--- config.mk ---
export PLATFORM = ihp-sg13g2
export DESIGN_NAME = uart_display_receiver
export DESIGN_NICKNAME = d
export VERILOG_FILES = /design/src/rtl/uart_display_receiver.sv
export SDC_FILE = /design/constraint.sdc
export NUM_CORES = 1
export LEC_CHECK = 0
export CAP_MARGIN = 0
export CORE_ASPECT_RATIO = 0.7
export CORE_MARGIN = 17
export CORE_UTILIZATION = 60
export CTS_BUF_LIST = sg13g2_buf_16
export DETAILED_ROUTE_END_ITERATION = 10
export DONT_BUFFER_PORTS = 1
export PLACE_DENSITY = 0.8
export SLEW_MARGIN = 20
export SYNTH_ARGS = -nofsm -noshare
export SYNTH_HDL_FRONTEND = slang
export SYNTH_SLANG_ARGS = --single-unit
--- constraint.sdc ---
create_clock -name clk -period 2.5 [get_ports clk]
set_input_delay 0.5 -clock clk [delete_from_list [all_inputs] [get_ports clk]]
set_output_delay 0.5 -clock clk [all_outputs]
set_load 0.02 [all_outputs]
--- src/rtl/uart_display_receiver.sv ---
// uart_display_receiver
// UART receive front-end for the display path: 8 data bits LSB-first, even
// parity, one stop bit, 16x oversampling. Consecutive good bytes are paired
// into a 16-bit word {first, second} that is held on signal_to_display.
//
// state  | meaning
// -------+------------------------------------------------------------
// IDLE   | line idle, waiting for a falling edge (after break hold-off)
// START  | validating start bit at its mid-point (sample 7)
// DATA   | sampling 8 data bits at sample 15 of each bit period
// PARITY | sampling the parity bit, latching the parity check result
// STOP   | sampling the stop bit; byte is evaluated at this point
module uart_display_receiver #(
    parameter int unsigned BAUD_DIV     = 16,
    parameter int unsigned TIMEOUT_BITS = 32,
    parameter logic [15:0] RESET_WORD   = 16'h0000
) (
    input  logic        clk,
    input  logic        reset,
    input  logic        rx_data,
    output logic [15:0] signal_to_display,
    output logic        word_valid,
    output logic        parity_error,
    output logic        frame_error,
    output logic        busy
);

    typedef enum logic [2:0] {
        S_IDLE   = 3'd0,
        S_START  = 3'd1,
        S_DATA   = 3'd2,
        S_PARITY = 3'd3,
        S_STOP   = 3'd4
    } state_t;

    localparam logic [15:0] BAUD_LAST = 16'(BAUD_DIV - 1);
    localparam int unsigned TO_TICKS  = 16 * TIMEOUT_BITS;
    localparam int unsigned TO_W      = $clog2(TO_TICKS + 1);
    localparam logic [TO_W-1:0] TO_LAST = TO_W'(TO_TICKS - 1);

    // synchronizer
    logic            r_rx_meta;
    logic            r_rx_s;

    // oversample tick
    logic [15:0]     r_baud_cnt;
    logic            w_tick;

    // FSM
    state_t          r_state;
    state_t          w_state_nxt;
    logic            w_start_go;
    logic            w_to_data;
    logic            w_shift;
    logic            w_perr_latch;
    logic            w_byte_done;
    logic            w_mid;

    // bit datapath
    logic [3:0]      r_sample_cnt;
    logic [2:0]      r_bit_cnt;
    logic [7:0]      r_shreg;
    logic            r_perr;
    logic            r_armed;

    // byte evaluation
    logic            w_frame_bad;
    logic            w_par_bad;
    logic            w_good;

    // word assembly and timeout
    logic            r_byte_idx;
    logic [7:0]      r_hi_reg;
    logic [TO_W-1:0] r_to_cnt;
    logic            w_to_expire;

    // registered outputs
    logic [15:0]     r_word;
    logic            r_word_valid;
    logic            r_parity_error;
    logic            r_frame_error;
    logic            r_busy;

    assign w_tick = (r_baud_cnt == BAUD_LAST);
    assign w_mid  = w_tick && (r_sample_cnt == 4'd15);

    // Two-flop synchronizer; resets to the idle (high) line level.
    always_ff @(posedge clk or posedge reset) begin
        if (reset) begin
            r_rx_meta <= 1'b1;
            r_rx_s    <= 1'b1;
        end else begin
            r_rx_meta <= rx_data;
            r_rx_s    <= r_rx_meta;
        end
    end

    // Free-running oversample divider, one-cycle tick on the last count.
    always_ff @(posedge clk or posedge reset) begin
        if (reset) begin
            r_baud_cnt <= 16'd0;
        end else if (w_tick) begin
            r_baud_cnt <= 16'd0;
        end else begin
            r_baud_cnt <= r_baud_cnt + 16'd1;
        end
    end

    // FSM state register.
    always_ff @(posedge clk or posedge reset) begin
        if (reset) begin
            r_state <= S_IDLE;
        end else begin
            r_state <= w_state_nxt;
        end
    end

    // FSM next state and datapath strobes; every transition happens on a tick.
    always_comb begin
        w_state_nxt  = r_state;
        w_start_go   = 1'b0;
        w_to_data    = 1'b0;
        w_shift      = 1'b0;
        w_perr_latch = 1'b0;
        w_byte_done  = 1'b0;
        case (r_state)
            S_IDLE: begin
                // r_armed blocks a held-low line from restarting after a bad stop
                if (w_tick && !r_rx_s && r_armed) begin
                    w_state_nxt = S_START;
                    w_start_go  = 1'b1;
                end
            end
            S_START: begin
                if (w_tick && (r_sample_cnt == 4'd7)) begin
                    if (r_rx_s) begin
                        w_state_nxt = S_IDLE;
                    end else begin
                        w_state_nxt = S_DATA;
                        w_to_data   = 1'b1;
                    end
                end
            end
            S_DATA: begin
                if (w_mid) begin
                    w_shift = 1'b1;
                    if (r_bit_cnt == 3'd7) begin
                        w_state_nxt = S_PARITY;
                    end
                end
            end
            S_PARITY: begin
                if (w_mid) begin
                    w_perr_latch = 1'b1;
                    w_state_nxt  = S_STOP;
                end
            end
            S_STOP: begin
                if (w_mid) begin
                    w_byte_done = 1'b1;
                    w_state_nxt = S_IDLE;
                end
            end
            default: begin
                w_state_nxt = S_IDLE;
            end
        endcase
    end

    // A low stop bit wins over a parity failure; only one verdict per byte.
    assign w_frame_bad = w_byte_done && !r_rx_s;
    assign w_par_bad   = w_byte_done &&  r_rx_s &&  r_perr;
    assign w_good      = w_byte_done &&  r_rx_s && !r_perr;

    // A start detection in the same tick takes precedence over expiry.
    assign w_to_expire = w_tick && (r_state == S_IDLE) && r_byte_idx &&
                         !w_start_go && (r_to_cnt == TO_LAST);

    // Oversample position within the current bit; parked at 0 while idle.
    always_ff @(posedge clk or posedge reset) begin
        if (reset) begin
            r_sample_cnt <= 4'd0;
        end else if (w_tick) begin
            if (w_start_go || w_to_data || (w_state_nxt == S_IDLE)) begin
                r_sample_cnt <= 4'd0;
            end else begin
                r_sample_cnt <= r_sample_cnt + 4'd1;
            end
        end
    end

    // Data bit counter, shift register (LSB arrives first) and parity check.
    always_ff @(posedge clk or posedge reset) begin
        if (reset) begin
            r_bit_cnt <= 3'd0;
            r_shreg   <= 8'h00;
            r_perr    <= 1'b0;
        end else begin
            if (w_to_data) begin
                r_bit_cnt <= 3'd0;
            end else if (w_shift) begin
                r_bit_cnt <= r_bit_cnt + 3'd1;
            end
            if (w_shift) begin
                r_shreg <= {r_rx_s, r_shreg[7:1]};
            end
            if (w_perr_latch) begin
                r_perr <= r_rx_s ^ (^r_shreg);
            end
        end
    end

    // Break hold-off: after a framing error a high tick is needed before re-arming.
    always_ff @(posedge clk or posedge reset) begin
        if (reset) begin
            r_armed <= 1'b1;
        end else if (w_frame_bad) begin
            r_armed <= 1'b0;
        end else if (w_tick && (r_state == S_IDLE) && r_rx_s) begin
            r_armed <= 1'b1;
        end
    end

    // Byte pairing: first good byte parks in r_hi_reg, errors or timeout drop it.
    always_ff @(posedge clk or posedge reset) begin
        if (reset) begin
            r_byte_idx <= 1'b0;
            r_hi_reg   <= 8'h00;
        end else if (w_frame_bad || w_par_bad) begin
            r_byte_idx <= 1'b0;
        end else if (w_good) begin
            if (!r_byte_idx) begin
                r_hi_reg   <= r_shreg;
                r_byte_idx <= 1'b1;
            end else begin
                r_byte_idx <= 1'b0;
            end
        end else if (w_to_expire) begin
            r_byte_idx <= 1'b0;
        end
    end

    // Inter-byte timeout: counts idle ticks while a high byte is pending.
    always_ff @(posedge clk or posedge reset) begin
        if (reset) begin
            r_to_cnt <= '0;
        end else if (w_good || w_start_go) begin
            r_to_cnt <= '0;
        end else if (w_tick && (r_state == S_IDLE) && r_byte_idx) begin
            if (w_to_expire) begin
                r_to_cnt <= '0;
            end else begin
                r_to_cnt <= r_to_cnt + 1'b1;
            end
        end
    end

    // Registered outputs: word update with its strobe, error pulses, busy.
    always_ff @(posedge clk or posedge reset) begin
        if (reset) begin
            r_word         <= RESET_WORD;
            r_word_valid   <= 1'b0;
            r_parity_error <= 1'b0;
            r_frame_error  <= 1'b0;
            r_busy         <= 1'b0;
        end else begin
            r_word_valid   <= w_good && r_byte_idx;
            r_parity_error <= w_par_bad;
            r_frame_error  <= w_frame_bad;
            r_busy         <= (w_state_nxt != S_IDLE);
            if (w_good && r_byte_idx) begin
                r_word <= {r_hi_reg, r_shreg};
            end
        end
    end

    assign signal_to_display = r_word;
    assign word_valid        = r_word_valid;
    assign parity_error      = r_parity_error;
    assign frame_error       = r_frame_error;
    assign busy              = r_busy;

endmodule

After elaboration in Yosys (flattened, before gate mapping)
Index checks and enable logic that the tools add are counted.

operators by class
  add/subtract/negate cells = 4
  eq/ne operators = 9
  mux-type cells = 30
  bitwise logic cells = 3
  reduce and logical (&&, ||, !) cells = 30

operator list
  kind                     number
  $mux W10                 3
  $mux W3                  8
  $add A16 B1 Y16 const B  1
  $eq A16 B4 Y1 const B    1
  $mux W16                 1
  $mux W1                  15
  $pmux W3 S5              1
  $logic_and A1 B1 Y1      14
  $add A10 B1 Y10 const B  1
  $eq A10 B9 Y1 const B    1
  $reduce_xor A8 Y1        1
  $eq A3 B2 Y1 const B     2
  $eq A3 B3 Y1 const B     2
  $logic_not A3 Y1         2
  $reduce_bool A2 Y1       3
  $reduce_bool A3 Y1       2
  $add A4 B1 Y4 const B    1
  $eq A4 B3 Y1 const B     1
  $eq A4 B4 Y1 const B     1
  $logic_or A1 B1 Y1       4
  $mux W4                  1
  $add A3 B1 Y3 const B    1
  $eq A3 B1 Y1 const B     1
  $logic_not A1 Y1         3
  other kinds (4)          5

storage, ports and cells
  bits in registers = 77
  input bits = 3
  output and inout bits = 20
  word-level logic and storage cells = 93

Longest topological paths before layout
Gate-level depths: netlist (run 1).

  word-level depth = 11
  depth in mapped cells = 8
  depth with buffers taken out = 6

Worst setup path before layout (run 1)
OpenSTA, ideal clock, no wires.

  kind = reg2reg
  start point = register r_baud_cnt[1]
  end point = register r_sample_cnt[1]
  library setup time = 0.117 ns
  data arrival time = 1.347 ns
  data required time = 2.383 ns
  path slack = 1.035 ns
  cell stages (with the launch flop) = 9
  buffers on the path = 2
  period minus slack after synthesis = 1.465 ns
  cells stage by stage = dfrbpq_1 -> and4_1 -> buf_2 -> nand4_1 -> buf_4 -> nor3_2 -> a221oi_1 -> o21ai_1 -> a21o_1

on the way
  cells in the longest elaborated chain, start to end = 8
  elaborated cells on any way between the ends = 19
  classes of those cells = eq/ne: 1; mux: 11; reduce/logical: 7

RTL lines
  item                                                           RTL line  source
  start: declaration                                             46        logic [15:0] r_baud_cnt;
  start signal: assignment                                       105       r_baud_cnt <= r_baud_cnt + 16'd1;
  $eq A16 B4 Y1 (*)                                              84        assign w_tick = (r_baud_cnt == BAUD_LAST);
  $logic_and A1 B1 Y1 (2 in series)                              129       if (w_tick && !r_rx_s && r_armed) begin
  $mux W3 / $mux W1 (equally long branches)                      129
  $pmux W3 S5 / $mux W1 (equally long branches)                  126       case (r_state)
  $logic_not A3 Y1 / $logic_or A1 B1 Y1 (equally long branches)  184       if (w_start_go || w_to_data || (w_state_nxt == S_IDLE)) begin
  $logic_or A1 B1 Y1                                             184
  $mux W4                                                        184
  end signal: assignment                                         187       r_sample_cnt <= r_sample_cnt + 4'd1;
  end: declaration                                               60        logic [3:0] r_sample_cnt;

Mark *: on every way between the ends. The rest lies on a longest branch, timed or not.
A chain may end at the register's enable or synchronous reset.

Worst setup path after layout (run 1)
  start point = register r_baud_cnt[11]
  end point = register r_sample_cnt[1]

Same word-level chain as after synthesis.

==> results by group, run 1 <==
GRT
  – Initial antenna violation count: 0
  – All-Layer GR Usage: 6.923%
  – First-pass GRT wire length: ~14000 um
  – Largest net degree at the start of global routing: 17
  – Congestion Overflow GR: 0
  – Vias in the first global route: 2265

Pwr
  – LEAKAGE: roughly 220 nW
  – Post-layout total power: 3.083 mW
  – Worst vdd ir: 15.35 mV
  – Power Dens Cells: 440.7 nW/um^2

Timing
  – Max-fanout violation count: 1
  – Minimum hold slack: 0.1941 ns
  – Post-Route Setup TNS: 0 ns
  – Final slew viol count: 0
  – Worst Max-Slew Pin Slew: 0.4705 ns
  – Min Tclk post-route: 2.066 ns
  – Final WS setup: approximately 0.43 ns
  – Max-Slew Margin vs Limit: between 80% and 90%
  – Tcrit/Tclk final: between 80% and 90%
  – Hold Vio Cnt, Final: 0
  – Final setup violation count: 0
  – Fmax: between 0.4 and 0.5 GHz
  – Clock Skew: 0.008188 ns
  – RSZ-0062 raised after global routing: false

Logic synthesis
  – Ys Warns: 1
  – Yosys cell types: 30
  – Synthesized Nets: 287
  – Post-synth top area share: 61.13%
  – Sequential share of the synthesized area: 61.13%
  – Synth area leaders: dfrbpq_1, mux2_1, xnor2_1
  – Simple-gate portion of the synthesized area: between 15 and 20%
  – Multiplexer share of the synthesized area: a little under a tenth
  – XOR/XNOR Fraction of Synth Area: approximately 8.5%
  – Avg Cell Area, Syn: 21.73 sq um
  – Combinational family with the most area after synthesis: simple AND/OR/NAND/NOR gates
  – Area leader, netlist: dfrbpq_1
  – Post-Syn Area: 6171 sq um
  – Cells after Synth: 284
  – Post-synthesis compound-gate area fraction: 3.263%
  – #FFs+latches synth: between 70 and 80

Floorplan
  – Die area: 18450 sq um
  – Initial Util: 64.52%
  – Die extent in x: ~160 um
  – Row count: 21
  – Die Y: 118.9 um
  – I/O Pins: 23
  – Tap Cells: 0
  – Core area: ~9600 sq um

Clocking
  – Clk slew on worst S/H paths: 0.02 ns
  – CTS sink count: 77
  – Hold buffers post-CTS: 0
  – Clk Tree Root Cell: buf_16
  – Clock buffer count from CTS: 17
  – Worst-case clock buffer depth: 2
  – Postcts setup bufs: 0
  – H-tree depth: 4
  – CTS resizes: 0
  – Worst skew pair latency: 0.21 ns
  – CTS tree: built

Placement
  – Dpl hpwl: 6138 um
  – Placed cell area: 6209 sq um
  – Placed insts: roughly 290
  – Placer Congestion: about 0.47
  – Port Buffer Count: 0
  – Dpl ws: between 0.4 and 0.5 ns

Worst setup path
  – Critical Path Source: r_baud_cnt[11]$_DFF_PP0_
  – Worst Path Max Fanout: 8
  – R2r setup slk: 0.43 ns
  – R2R depth: 6
  – Crit-path cells: nor4_2 > nand4_1 > nor3_2 > a221oi_1 > o21ai_1 > a21o_1
  – Crit path largest cell delay: 0.49 ns
  – Crit-path slowest cell: nand4_1
  – R2r endpoint: r_sample_cnt[1]$_DFFE_PP0P_
  – Worst EP arrival: 2.16 ns
  – Crit. End Element: flip-flop
  – CP startpoint kind: flip-flop
  – Type of the worst setup path: reg2reg
  – Worst EP required: between 2 and 3 ns
  – FF-to-FF Start: r_baud_cnt[11]$_DFF_PP0_

Layout
  – Total inserted antenna cells: 0
  – Commonest non-fill, non-tap cell in the layout: dfrbpq_1
  – Area occupied by multi-input gates: 2261 sq um
  – Share of layout cells above drive strength 1: 8.039%
  – Layout Cells excl Fill: 311
  – P&R area growth vs syn: 13.38%
  – Reg area: 3772 sq um
  – Final Cell Area: 6996 sq um
  – Fin util: around three quarters
  – FILL cells: roughly 360
  – Most used cells in the layout excluding fill and tap cells: dfrbpq_1, mux2_1, nand2_1
  – Layout Nets: 313

Drt
  – Avg WL per Cell: 27.73 um
  – Metal3 routed WL: slightly above 4000 um
  – Initial detailed-routing violation count: 83
  – DRC viols: 0
  – WL final: between 8000 and 9000 um
  – Metal4 Wirelength: 73 um
  – 1st-pass router iterations: 4
  – DR vias: ~2100
  – Remaining antenna violation count: 0
  – Vias/cell: 6.633
  – Metal2 wire length: 4394 um

Outcome
  – Status: finished with violations
  – Failing checks: max-fanout violations

Min path
  – Worst hold path endpoint: r_rx_s$_DFF_PP1_
  – Hold WC Path Type: reg2reg
  – HP Start: r_rx_meta$_DFF_PP1_
  – Hold Path Cell Cnt: 0

Run
  – Max_cap viols: 0
worst max-delay path, delay by kind of cell (launching register included):
| family | cells | cell delay, ns |
|---|---|---|
| simple gates | 3 | 1.14 |
| compound gates | 3 | 0.60 |
| flops | 1 | 0.21 |
synth_stat cells, drive strengths merged:
master and count:
nor2b 2, nand4 8, buf 9, or3 2, nand2b 2, inv 11
nand3b 2, mux2 31, a221oi 1, and3 7, dfrbpq 77, xor2 16
and4 4, nor2 20, a22oi 2, xnor2 20, o21ai 8, a21o 3
nand2 21, a21oi 6, nor3 10, nand3 12, and2 2, nor4 7
or4 1
per-layer routing:
| metal | track usage, % | vias to the layer above | part of all wire, % |
|---|---|---|---|
| Metal2 | 16.68 | 947 | 51 |
| Metal3 | 11.58 | 15 | 48 |
| Metal5 | 0 | - | 0 |
| Metal1 | - | 1101 | - |
| Metal4 | 0 | 0 | 0.85 |
final cells by class:
cell class	instances	share of cell area (%)
flip-flops and latches	77	53.92
multi-input cells	187	32.31
clock buffers	17	11.02
repair buffers	16	1.660
inverters	11	0.8558
clock inverters	3	0.2334
power by group:
group / switching, mW / internal (mW)
sequential: 0.00571 / 1.67
clock: 0.395 / 0.982
combinational: 0.0225 / 0.00685
total: 0.424 / 2.66
worst max path at each step:
stage	to	slack (ns)
5_1_grt	r_sample_cnt[1]$_DFFE_PP0P_	0.24
3_3_place_gp	r_sample_cnt[1]$_DFFE_PP0P_	0.62
6_report	r_sample_cnt[1]$_DFFE_PP0P_	0.43
2_1_floorplan	busy$_DFF_PP0_	0.45
4_1_cts	r_sample_cnt[1]$_DFFE_PP0P_	0.43
3_5_place_dp	r_sample_cnt[1]$_DFFE_PP0P_	0.44
kinds of logic (layout without fill, tap and decap cells):
kind of cell | Yosys count | in the layout
AO/OA/AOI/OAI | 20 | 20
flip-flops | 77 | 77
multiplexers | 31 | 31
XOR/XNOR | 36 | 36
AND/OR/NAND/NOR | 100 | 100
buffers and inverters | 20 | 47
No activity file was read; power rests on OpenSTA's default activity.
==> inputs of run 2 (changes only) <==
==> constraint.sdc (replaced) <==
create_clock -name clk -period 2.05 [get_ports clk]
set_input_delay 0.41 -clock clk [delete_from_list [all_inputs] [get_ports clk]]
set_output_delay 0.41 -clock clk [all_outputs]
set_load 0.02 [all_outputs]
==> results by group, run 2 (synthesis results as in run 1) <==
Floorplan
  – Die extent in x: 155.2 um (unchanged)
  – Die Y: 118.9 um (unchanged)
  – I/O Pins: 23 (unchanged)
  – Row count: 21 (unchanged)
  – Tap Cells: 0 (unchanged)
  – Initial Util: 64.52% (unchanged)
  – Core area: 9564 sq um (unchanged)
  – Die area: 18450 sq um (unchanged)

Layout
  – Total inserted antenna cells: 0 (unchanged)
  – P&R area growth vs syn: 13.88% (was 13.38%)
  – Most used cells in the layout excluding fill and tap cells: dfrbpq_1, mux2_1, nand2_1 (unchanged)
  – Layout Nets: 317 (was 313)
  – Share of layout cells above drive strength 1: 8.254% (was 8.039%)
  – FILL cells: 358 (was 362)
  – Commonest non-fill, non-tap cell in the layout: dfrbpq_1 (unchanged)
  – Final Cell Area: 7027 sq um (was 6996 sq um)

GRT
  – First-pass GRT wire length: 14270 um (was 14210 um)
  – Vias in the first global route: 2267 (was 2265)
  – All-Layer GR Usage: 6.961% (was 6.923%)
  – Initial antenna violation count: 0 (unchanged)
  – Congestion Overflow GR: 0 (unchanged)
  – Largest net degree at the start of global routing: 17 (unchanged)

Pwr
  – Switching power: 0.5108 mW (was 0.4236 mW)
  – Worst vdd ir: 4.920 mV (was 15.35 mV)
  – LEAKAGE: 216.7 nW (was 217.4 nW)
  – Power Dens Cells: 534.4 nW/um^2 (was 440.7 nW/um^2)
  – Sw Ratio: 13.60% (was 13.74%)
  – Reg power frac: 54.4% (about the same)
  – P_int: 3.244 mW (was 2.659 mW)
  – Clock Power Share: 44.6% (was 44.7%)
  – Logic pwr share: 1.0% (about the same)

Clocking
  – CTS tree: built (unchanged)
  – Postcts setup bufs: 0 (unchanged)
  – H-tree depth: 4 (unchanged)
  – Clk Tree Root Cell: buf_16 (unchanged)
  – Clk slew on worst S/H paths: 0.02 ns (about the same)
  – Clock buffer count from CTS: 17 (unchanged)
  – Worst skew pair latency: 0.21 ns (about the same)
  – CTS sink count: 77 (unchanged)
  – Worst-case clock buffer depth: 2 (unchanged)
  – CTS resizes: 0 (unchanged)
  – Hold buffers post-CTS: 0 (unchanged)

Drt
  – Metal2 wire length: 4319 um (was 4394 um)
  – Initial detailed-routing violation count: 129 (was 83)
  – DR vias: 2131 (was 2063)
  – WL final: 8631 um (was 8625 um)
  – Metal3 routed WL: 4179 um (was 4157 um)
  – DRC viols: 0 (unchanged)
  – Metal4 Wirelength: 132 um (was 73 um)
  – 1st-pass router iterations: 4 (unchanged)
  – Avg WL per Cell: 27.40 um (was 27.73 um)
  – Vias/cell: 6.765 (was 6.633)
  – Remaining antenna violation count: 0 (unchanged)

Outcome
  – Status: finished with violations (unchanged)
  – Failing checks: max-fanout violations (unchanged)

Worst setup path
  – Worst Path Max Fanout: 7 (was 8)
  – Crit-path cells: nor4_2 > and4_1 > a22oi_1 > a221oi_1 > o21ai_1 > a21o_1 (was nor4_2 > nand4_1 > nor3_2 > a221oi_1 > o21ai_1 > a21o_1)
  – Crit path largest cell delay: 0.40 ns (was 0.49 ns)
  – Type of the worst setup path: reg2reg (unchanged)
  – CP startpoint kind: flip-flop (unchanged)
  – Crit. End Element: flip-flop (unchanged)
  – Worst EP required: 2.14 ns (was 2.59 ns)
  – Crit-path slowest cell: a221oi_1 (was nand4_1)
  – Worst EP arrival: 1.83 ns (was 2.16 ns)
  – CP delay by family, top: compound AO/OA/AOI/OAI gates (was simple AND/OR/NAND/NOR gates)
  – Buffers and inverters on the worst path: 0 (unchanged)

Timing
  – Tcrit/Tclk final: 84.69% (was 82.64%)
  – Max-fanout violation count: 1 (unchanged)
  – Fmax: 0.5760 GHz (was 0.4840 GHz)
  – Final setup violation count: 0 (unchanged)
  – Hold Vio Cnt, Final: 0 (unchanged)
  – Max-Slew Margin vs Limit: 82.58% (was 81.24%)
  – Clock Skew: 0.005816 ns (was 0.008188 ns)
  – Post-Route Setup TNS: 0 ns (unchanged)
  – RSZ-0062 raised after global routing: false (unchanged)
  – Min Tclk post-route: 1.736 ns (was 2.066 ns)
  – Worst Max-Slew Pin Slew: 0.4369 ns (was 0.4705 ns)
  – Final slew viol count: 0 (unchanged)

Placement
  – Dpl hpwl: 6244 um (was 6138 um)
  – Placed cell area: 6240 sq um (was 6209 sq um)
  – Placer Congestion: 0.4589 (was 0.4655)
  – Port Buffer Count: 0 (unchanged)

Min path
  – Hold WC Path Type: reg2reg (unchanged)

Run
  – Max_cap viols: 0 (unchanged)
-- run 2: layout make-up --
type | instances | area, sq um | share of cell area, %
multi-input combinational | 187 | 2261 | 32.17
clock buffer | 17 | 771.1 | 10.97
inverter | 11 | 59.88 | 0.8521
clock inverter | 3 | 16.33 | 0.2324
timing repair buffer | 20 | 147.0 | 2.091
sequential | 77 | 3772 | 53.68
-- run 2: worst register-to-register path, stage delays in order, from the launching register on --
cell	delay [ns]
dfrbpq_1	0.21
nor4_2	0.31
and4_1	0.35
a22oi_1	0.10
a221oi_1	0.40
o21ai_1	0.13
a21o_1	0.13
-- run 2: stage by stage --
stage	hold slack, ns	instances	util (%)	setup WS [ns]	total power [mW]
floorplan	0.1836	284	-	0.09427	2.085
global placement	0.1849	295	65.24	0.4755	2.094
detailed placement	0.1882	295	65.24	0.3613	2.095
CTS	0.1952	315	73.48	0.3553	3.776
global route	0.2045	315	73.48	0.1917	3.841
finish	0.1935	315	73.48	0.3139	3.755
-- run 2: path summary, 6_finish.rpt --
kind / endpoint / slack (ns) / from / depth (start not counted)
max: r_sample_cnt[1]$_DFFE_PP0P_ / 0.31 / r_baud_cnt[11]$_DFF_PP0_ / 6
min: r_rx_s$_DFF_PP1_ / 0.19 / r_rx_meta$_DFF_PP1_ / 0
max reg2reg: r_sample_cnt[1]$_DFFE_PP0P_ / 0.31 / r_baud_cnt[11]$_DFF_PP0_ / 6
min in group asynchronous: signal_to_display[7]$_DFFE_PP0P_ / 0.50 / reset / 1
max in group asynchronous: r_shreg[3]$_DFFE_PP0P_ / 1.09 / reset / 3
min reg2reg: r_rx_s$_DFF_PP1_ / 0.19 / r_rx_meta$_DFF_PP1_ / 0
-- run 2: routing by layer --
layer / share of wire [%] / vias up / track usage, %
Metal5: 0 / - / 0
Metal3: 48 / 36 / 11.88
Metal2: 50 / 978 / 16.46
Metal4: 1.5 / 0 / 0
Metal1: - / 1117 / -
-- run 2: power groups by stage --
stage / clock (mW) / sequential [mW] / combinational [mW]
global route: 1.76 / 2.04 / 0.0411
CTS: 1.70 / 2.04 / 0.0371
detailed placement: 0 / 2.06 / 0.0369
global placement: 0 / 2.06 / 0.0361
finish: 1.68 / 2.04 / 0.0368
floorplan: 0 / 2.06 / 0.0254
==> inputs of run 3 (changes only) <==
==> constraint.sdc (replaced) <==
create_clock -name clk -period 1.7 [get_ports clk]
set_input_delay 0.34 -clock clk [delete_from_list [all_inputs] [get_ports clk]]
set_output_delay 0.34 -clock clk [all_outputs]
set_load 0.02 [all_outputs]
==> results by group, run 3 (synthesis results as in run 1) <==
Outcome
  – Status: finished with violations (unchanged)
  – Failing checks: max-fanout violations (unchanged)

Clocking
  – H-tree depth: 4 (unchanged)
  – Hold buffers post-CTS: 0 (unchanged)
  – Clk Tree Root Cell: buf_16 (unchanged)
  – Worst-case clock buffer depth: 2 (unchanged)
  – Clk slew on worst S/H paths: 0.02 ns (about the same)
  – CTS sink count: 77 (unchanged)
  – Worst skew pair latency: 0.21 ns (about the same)
  – Clock buffer count from CTS: 17 (unchanged)
  – CTS tree: built (unchanged)

Floorplan
  – Core area: 9564 sq um (unchanged)
  – Die area: 18450 sq um (unchanged)
  – Die Y: 118.9 um (unchanged)
  – Initial Util: 64.52% (unchanged)
  – I/O Pins: 23 (unchanged)
  – Tap Cells: 0 (unchanged)
  – Die extent in x: 155.2 um (unchanged)
  – Row count: 21 (unchanged)

Timing
  – Post-Route Setup TNS: 0 ns (unchanged)
  – Clock Skew: 0.009508 ns (was 0.005816 ns)
  – Final setup violation count: 0 (unchanged)
  – Fmax: 0.6411 GHz (was 0.5760 GHz)
  – Min Tclk post-route: 1.560 ns (was 1.736 ns)
  – Worst Max-Slew Pin Slew: 0.3329 ns (was 0.4369 ns)
  – Hold Vio Cnt, Final: 0 (unchanged)
  – Tcrit/Tclk final: 91.75% (was 84.69%)
  – Max-fanout violation count: 1 (unchanged)
  – Max-Slew Margin vs Limit: 86.72% (was 82.58%)
  – RSZ-0062 raised after global routing: false (unchanged)
  – Final slew viol count: 0 (unchanged)
  – Minimum hold slack: 0.1809 ns (was 0.1935 ns)

Layout
  – P&R area growth vs syn: 15.47% (was 13.88%)
  – Layout Nets: 329 (was 317)
  – Area occupied by multi-input gates: 2263 sq um (was 2261 sq um)
  – Share of layout cells above drive strength 1: 9.786% (was 8.254%)
  – FILL cells: 368 (was 358)
  – Reg area: 3772 sq um (unchanged)
  – Total inserted antenna cells: 0 (unchanged)
  – Commonest non-fill, non-tap cell in the layout: dfrbpq_1 (unchanged)
  – Most used cells in the layout excluding fill and tap cells: dfrbpq_1, mux2_1, buf_1 (was dfrbpq_1, mux2_1, nand2_1)

Min path
  – Hold WC Path Type: in2reg (was reg2reg)

Drt
  – Vias/cell: 6.621 (was 6.765)
  – WL final: 8978 um (was 8631 um)
  – Remaining antenna violation count: 0 (unchanged)
  – Initial detailed-routing violation count: 143 (was 129)
  – DRC viols: 0 (unchanged)
  – 1st-pass router iterations: 4 (unchanged)
  – DR vias: 2165 (was 2131)
  – Avg WL per Cell: 27.46 um (was 27.40 um)

GRT
  – Metal4 GRT Util: 0% (unchanged)
  – First-pass GRT wire length: 14800 um (was 14270 um)
  – Largest net degree at the start of global routing: 17 (unchanged)
  – GRT busiest layer: Metal2 (unchanged)
  – Metal2 GRT Util: 17.93% (was 16.46%)
  – All-Layer GR Usage: 7.156% (was 6.961%)
  – Metal3 usage: 11.44% (was 11.88%)
  – Initial antenna violation count: 0 (unchanged)
  – Congestion Overflow GR: 0 (unchanged)
  – Vias in the first global route: 2301 (was 2267)

Pwr
  – LEAKAGE: 209.3 nW (was 216.7 nW)
  – Power Dens Cells: 635.8 nW/um^2 (was 534.4 nW/um^2)
  – Logic pwr share: 1.0% (about the same)
  – P_int: 3.913 mW (was 3.244 mW)
  – Reg power frac: 54.4% (about the same)
  – Worst vdd ir: 5.764 mV (was 4.920 mV)
  – Switching power: 0.6167 mW (was 0.5108 mW)
  – Sw Ratio: 13.61% (was 13.60%)
  – Clock Power Share: 44.6% (about the same)

Worst setup path
  – Worst EP required: 1.79 ns (was 2.14 ns)
  – CP startpoint kind: flip-flop (unchanged)
  – Type of the worst setup path: reg2reg (unchanged)
  – Worst EP arrival: 1.65 ns (was 1.83 ns)
  – Worst Path Max Fanout: 8 (was 7)
  – Crit. End Element: flip-flop (unchanged)

Run
  – Max_cap viols: 0 (unchanged)

Placement
  – Placer Congestion: 0.4617 (was 0.4589)
  – Port Buffer Count: 0 (unchanged)
  – Dpl hpwl: 6229 um (was 6244 um)
-- run 3: cell type report --
cell class	instances	area share, %
timing repair buffer	32	3.387
multi-input combinational	187	31.75
inverter	11	0.8658
sequential	77	52.94
clock buffer	17	10.82
clock inverter	3	0.2292
-- run 3: worst paths after layout --
| check | start | end | slack (ns) | cells past startpoint |
|---|---|---|---|---|
| worst max-delay path | r_baud_cnt[0]$_DFF_PP0_ | signal_to_display[0]$_DFFE_PP0P_ | 0.14 | 6 |
| worst min-delay path | rx_data | r_rx_meta$_DFF_PP1_ | 0.18 | 1 |
| worst max register to register | r_baud_cnt[0]$_DFF_PP0_ | signal_to_display[0]$_DFFE_PP0P_ | 0.14 | 6 |
| worst min register to register | r_rx_meta$_DFF_PP1_ | r_rx_s$_DFF_PP1_ | 0.20 | 0 |
| max in group asynchronous | reset | r_hi_reg[5]$_DFFE_PP0P_ | 0.92 | 3 |
| min in group asynchronous | reset | r_to_cnt[2]$_DFFE_PP0P_ | 0.31 | 1 |
-- run 3: repair_timing --
| action | 4_1_cts | 5_1_grt |
|---|---|---|
| gates resized for setup | 0 | 2 |
| setup buffers | 0 | 2 |
| endpoints found under the setup margin | 0 | 15 |
| endpoints found under the hold margin | 0 | 0 |
-- run 3: power groups by stage --
stage	Combinational (mW)	Sequential [mW]	Clock, mW
4_1_cts	0.0472	2.46	2.04
6_report	0.0468	2.46	2.02
2_1_floorplan	0.0307	2.48	0
3_5_place_dp	0.0464	2.48	0
3_3_place_gp	0.0454	2.48	0
5_1_grt	0.0519	2.46	2.12
-- run 3: critical path, stage by stage, from the launching register on --
cell      delay (ns)
dfrbpq_1        0.22
and4_2          0.26
nand4_1         0.16
nor4_1          0.24
nand2_1         0.16
buf_1           0.22
mux2_1          0.18
-- run 3: routing by layer --
layer / vias up / wire, um
Metal1: 1137 / -
Metal2: 986 / 4643
Metal3: 40 / 4118
Metal4: 2 / 202
Metal5: - / 13
-- run 3: through the flow --
step | setup WS, ns | cells | power [mW] | instance area, sq um | utilization (%)
CTS | 0.09961 | 325 | 4.552 | 7105 | 74.29
global placement | 0.2342 | 305 | 2.527 | 6318 | 66.06
floorplan | 0.2355 | 284 | 2.510 | 6173 | -
global route | 0.007195 | 327 | 4.633 | 7125 | 74.50
detailed placement | 0.1166 | 305 | 2.529 | 6318 | 66.06
finish | 0.1403 | 327 | 4.530 | 7125 | 74.50
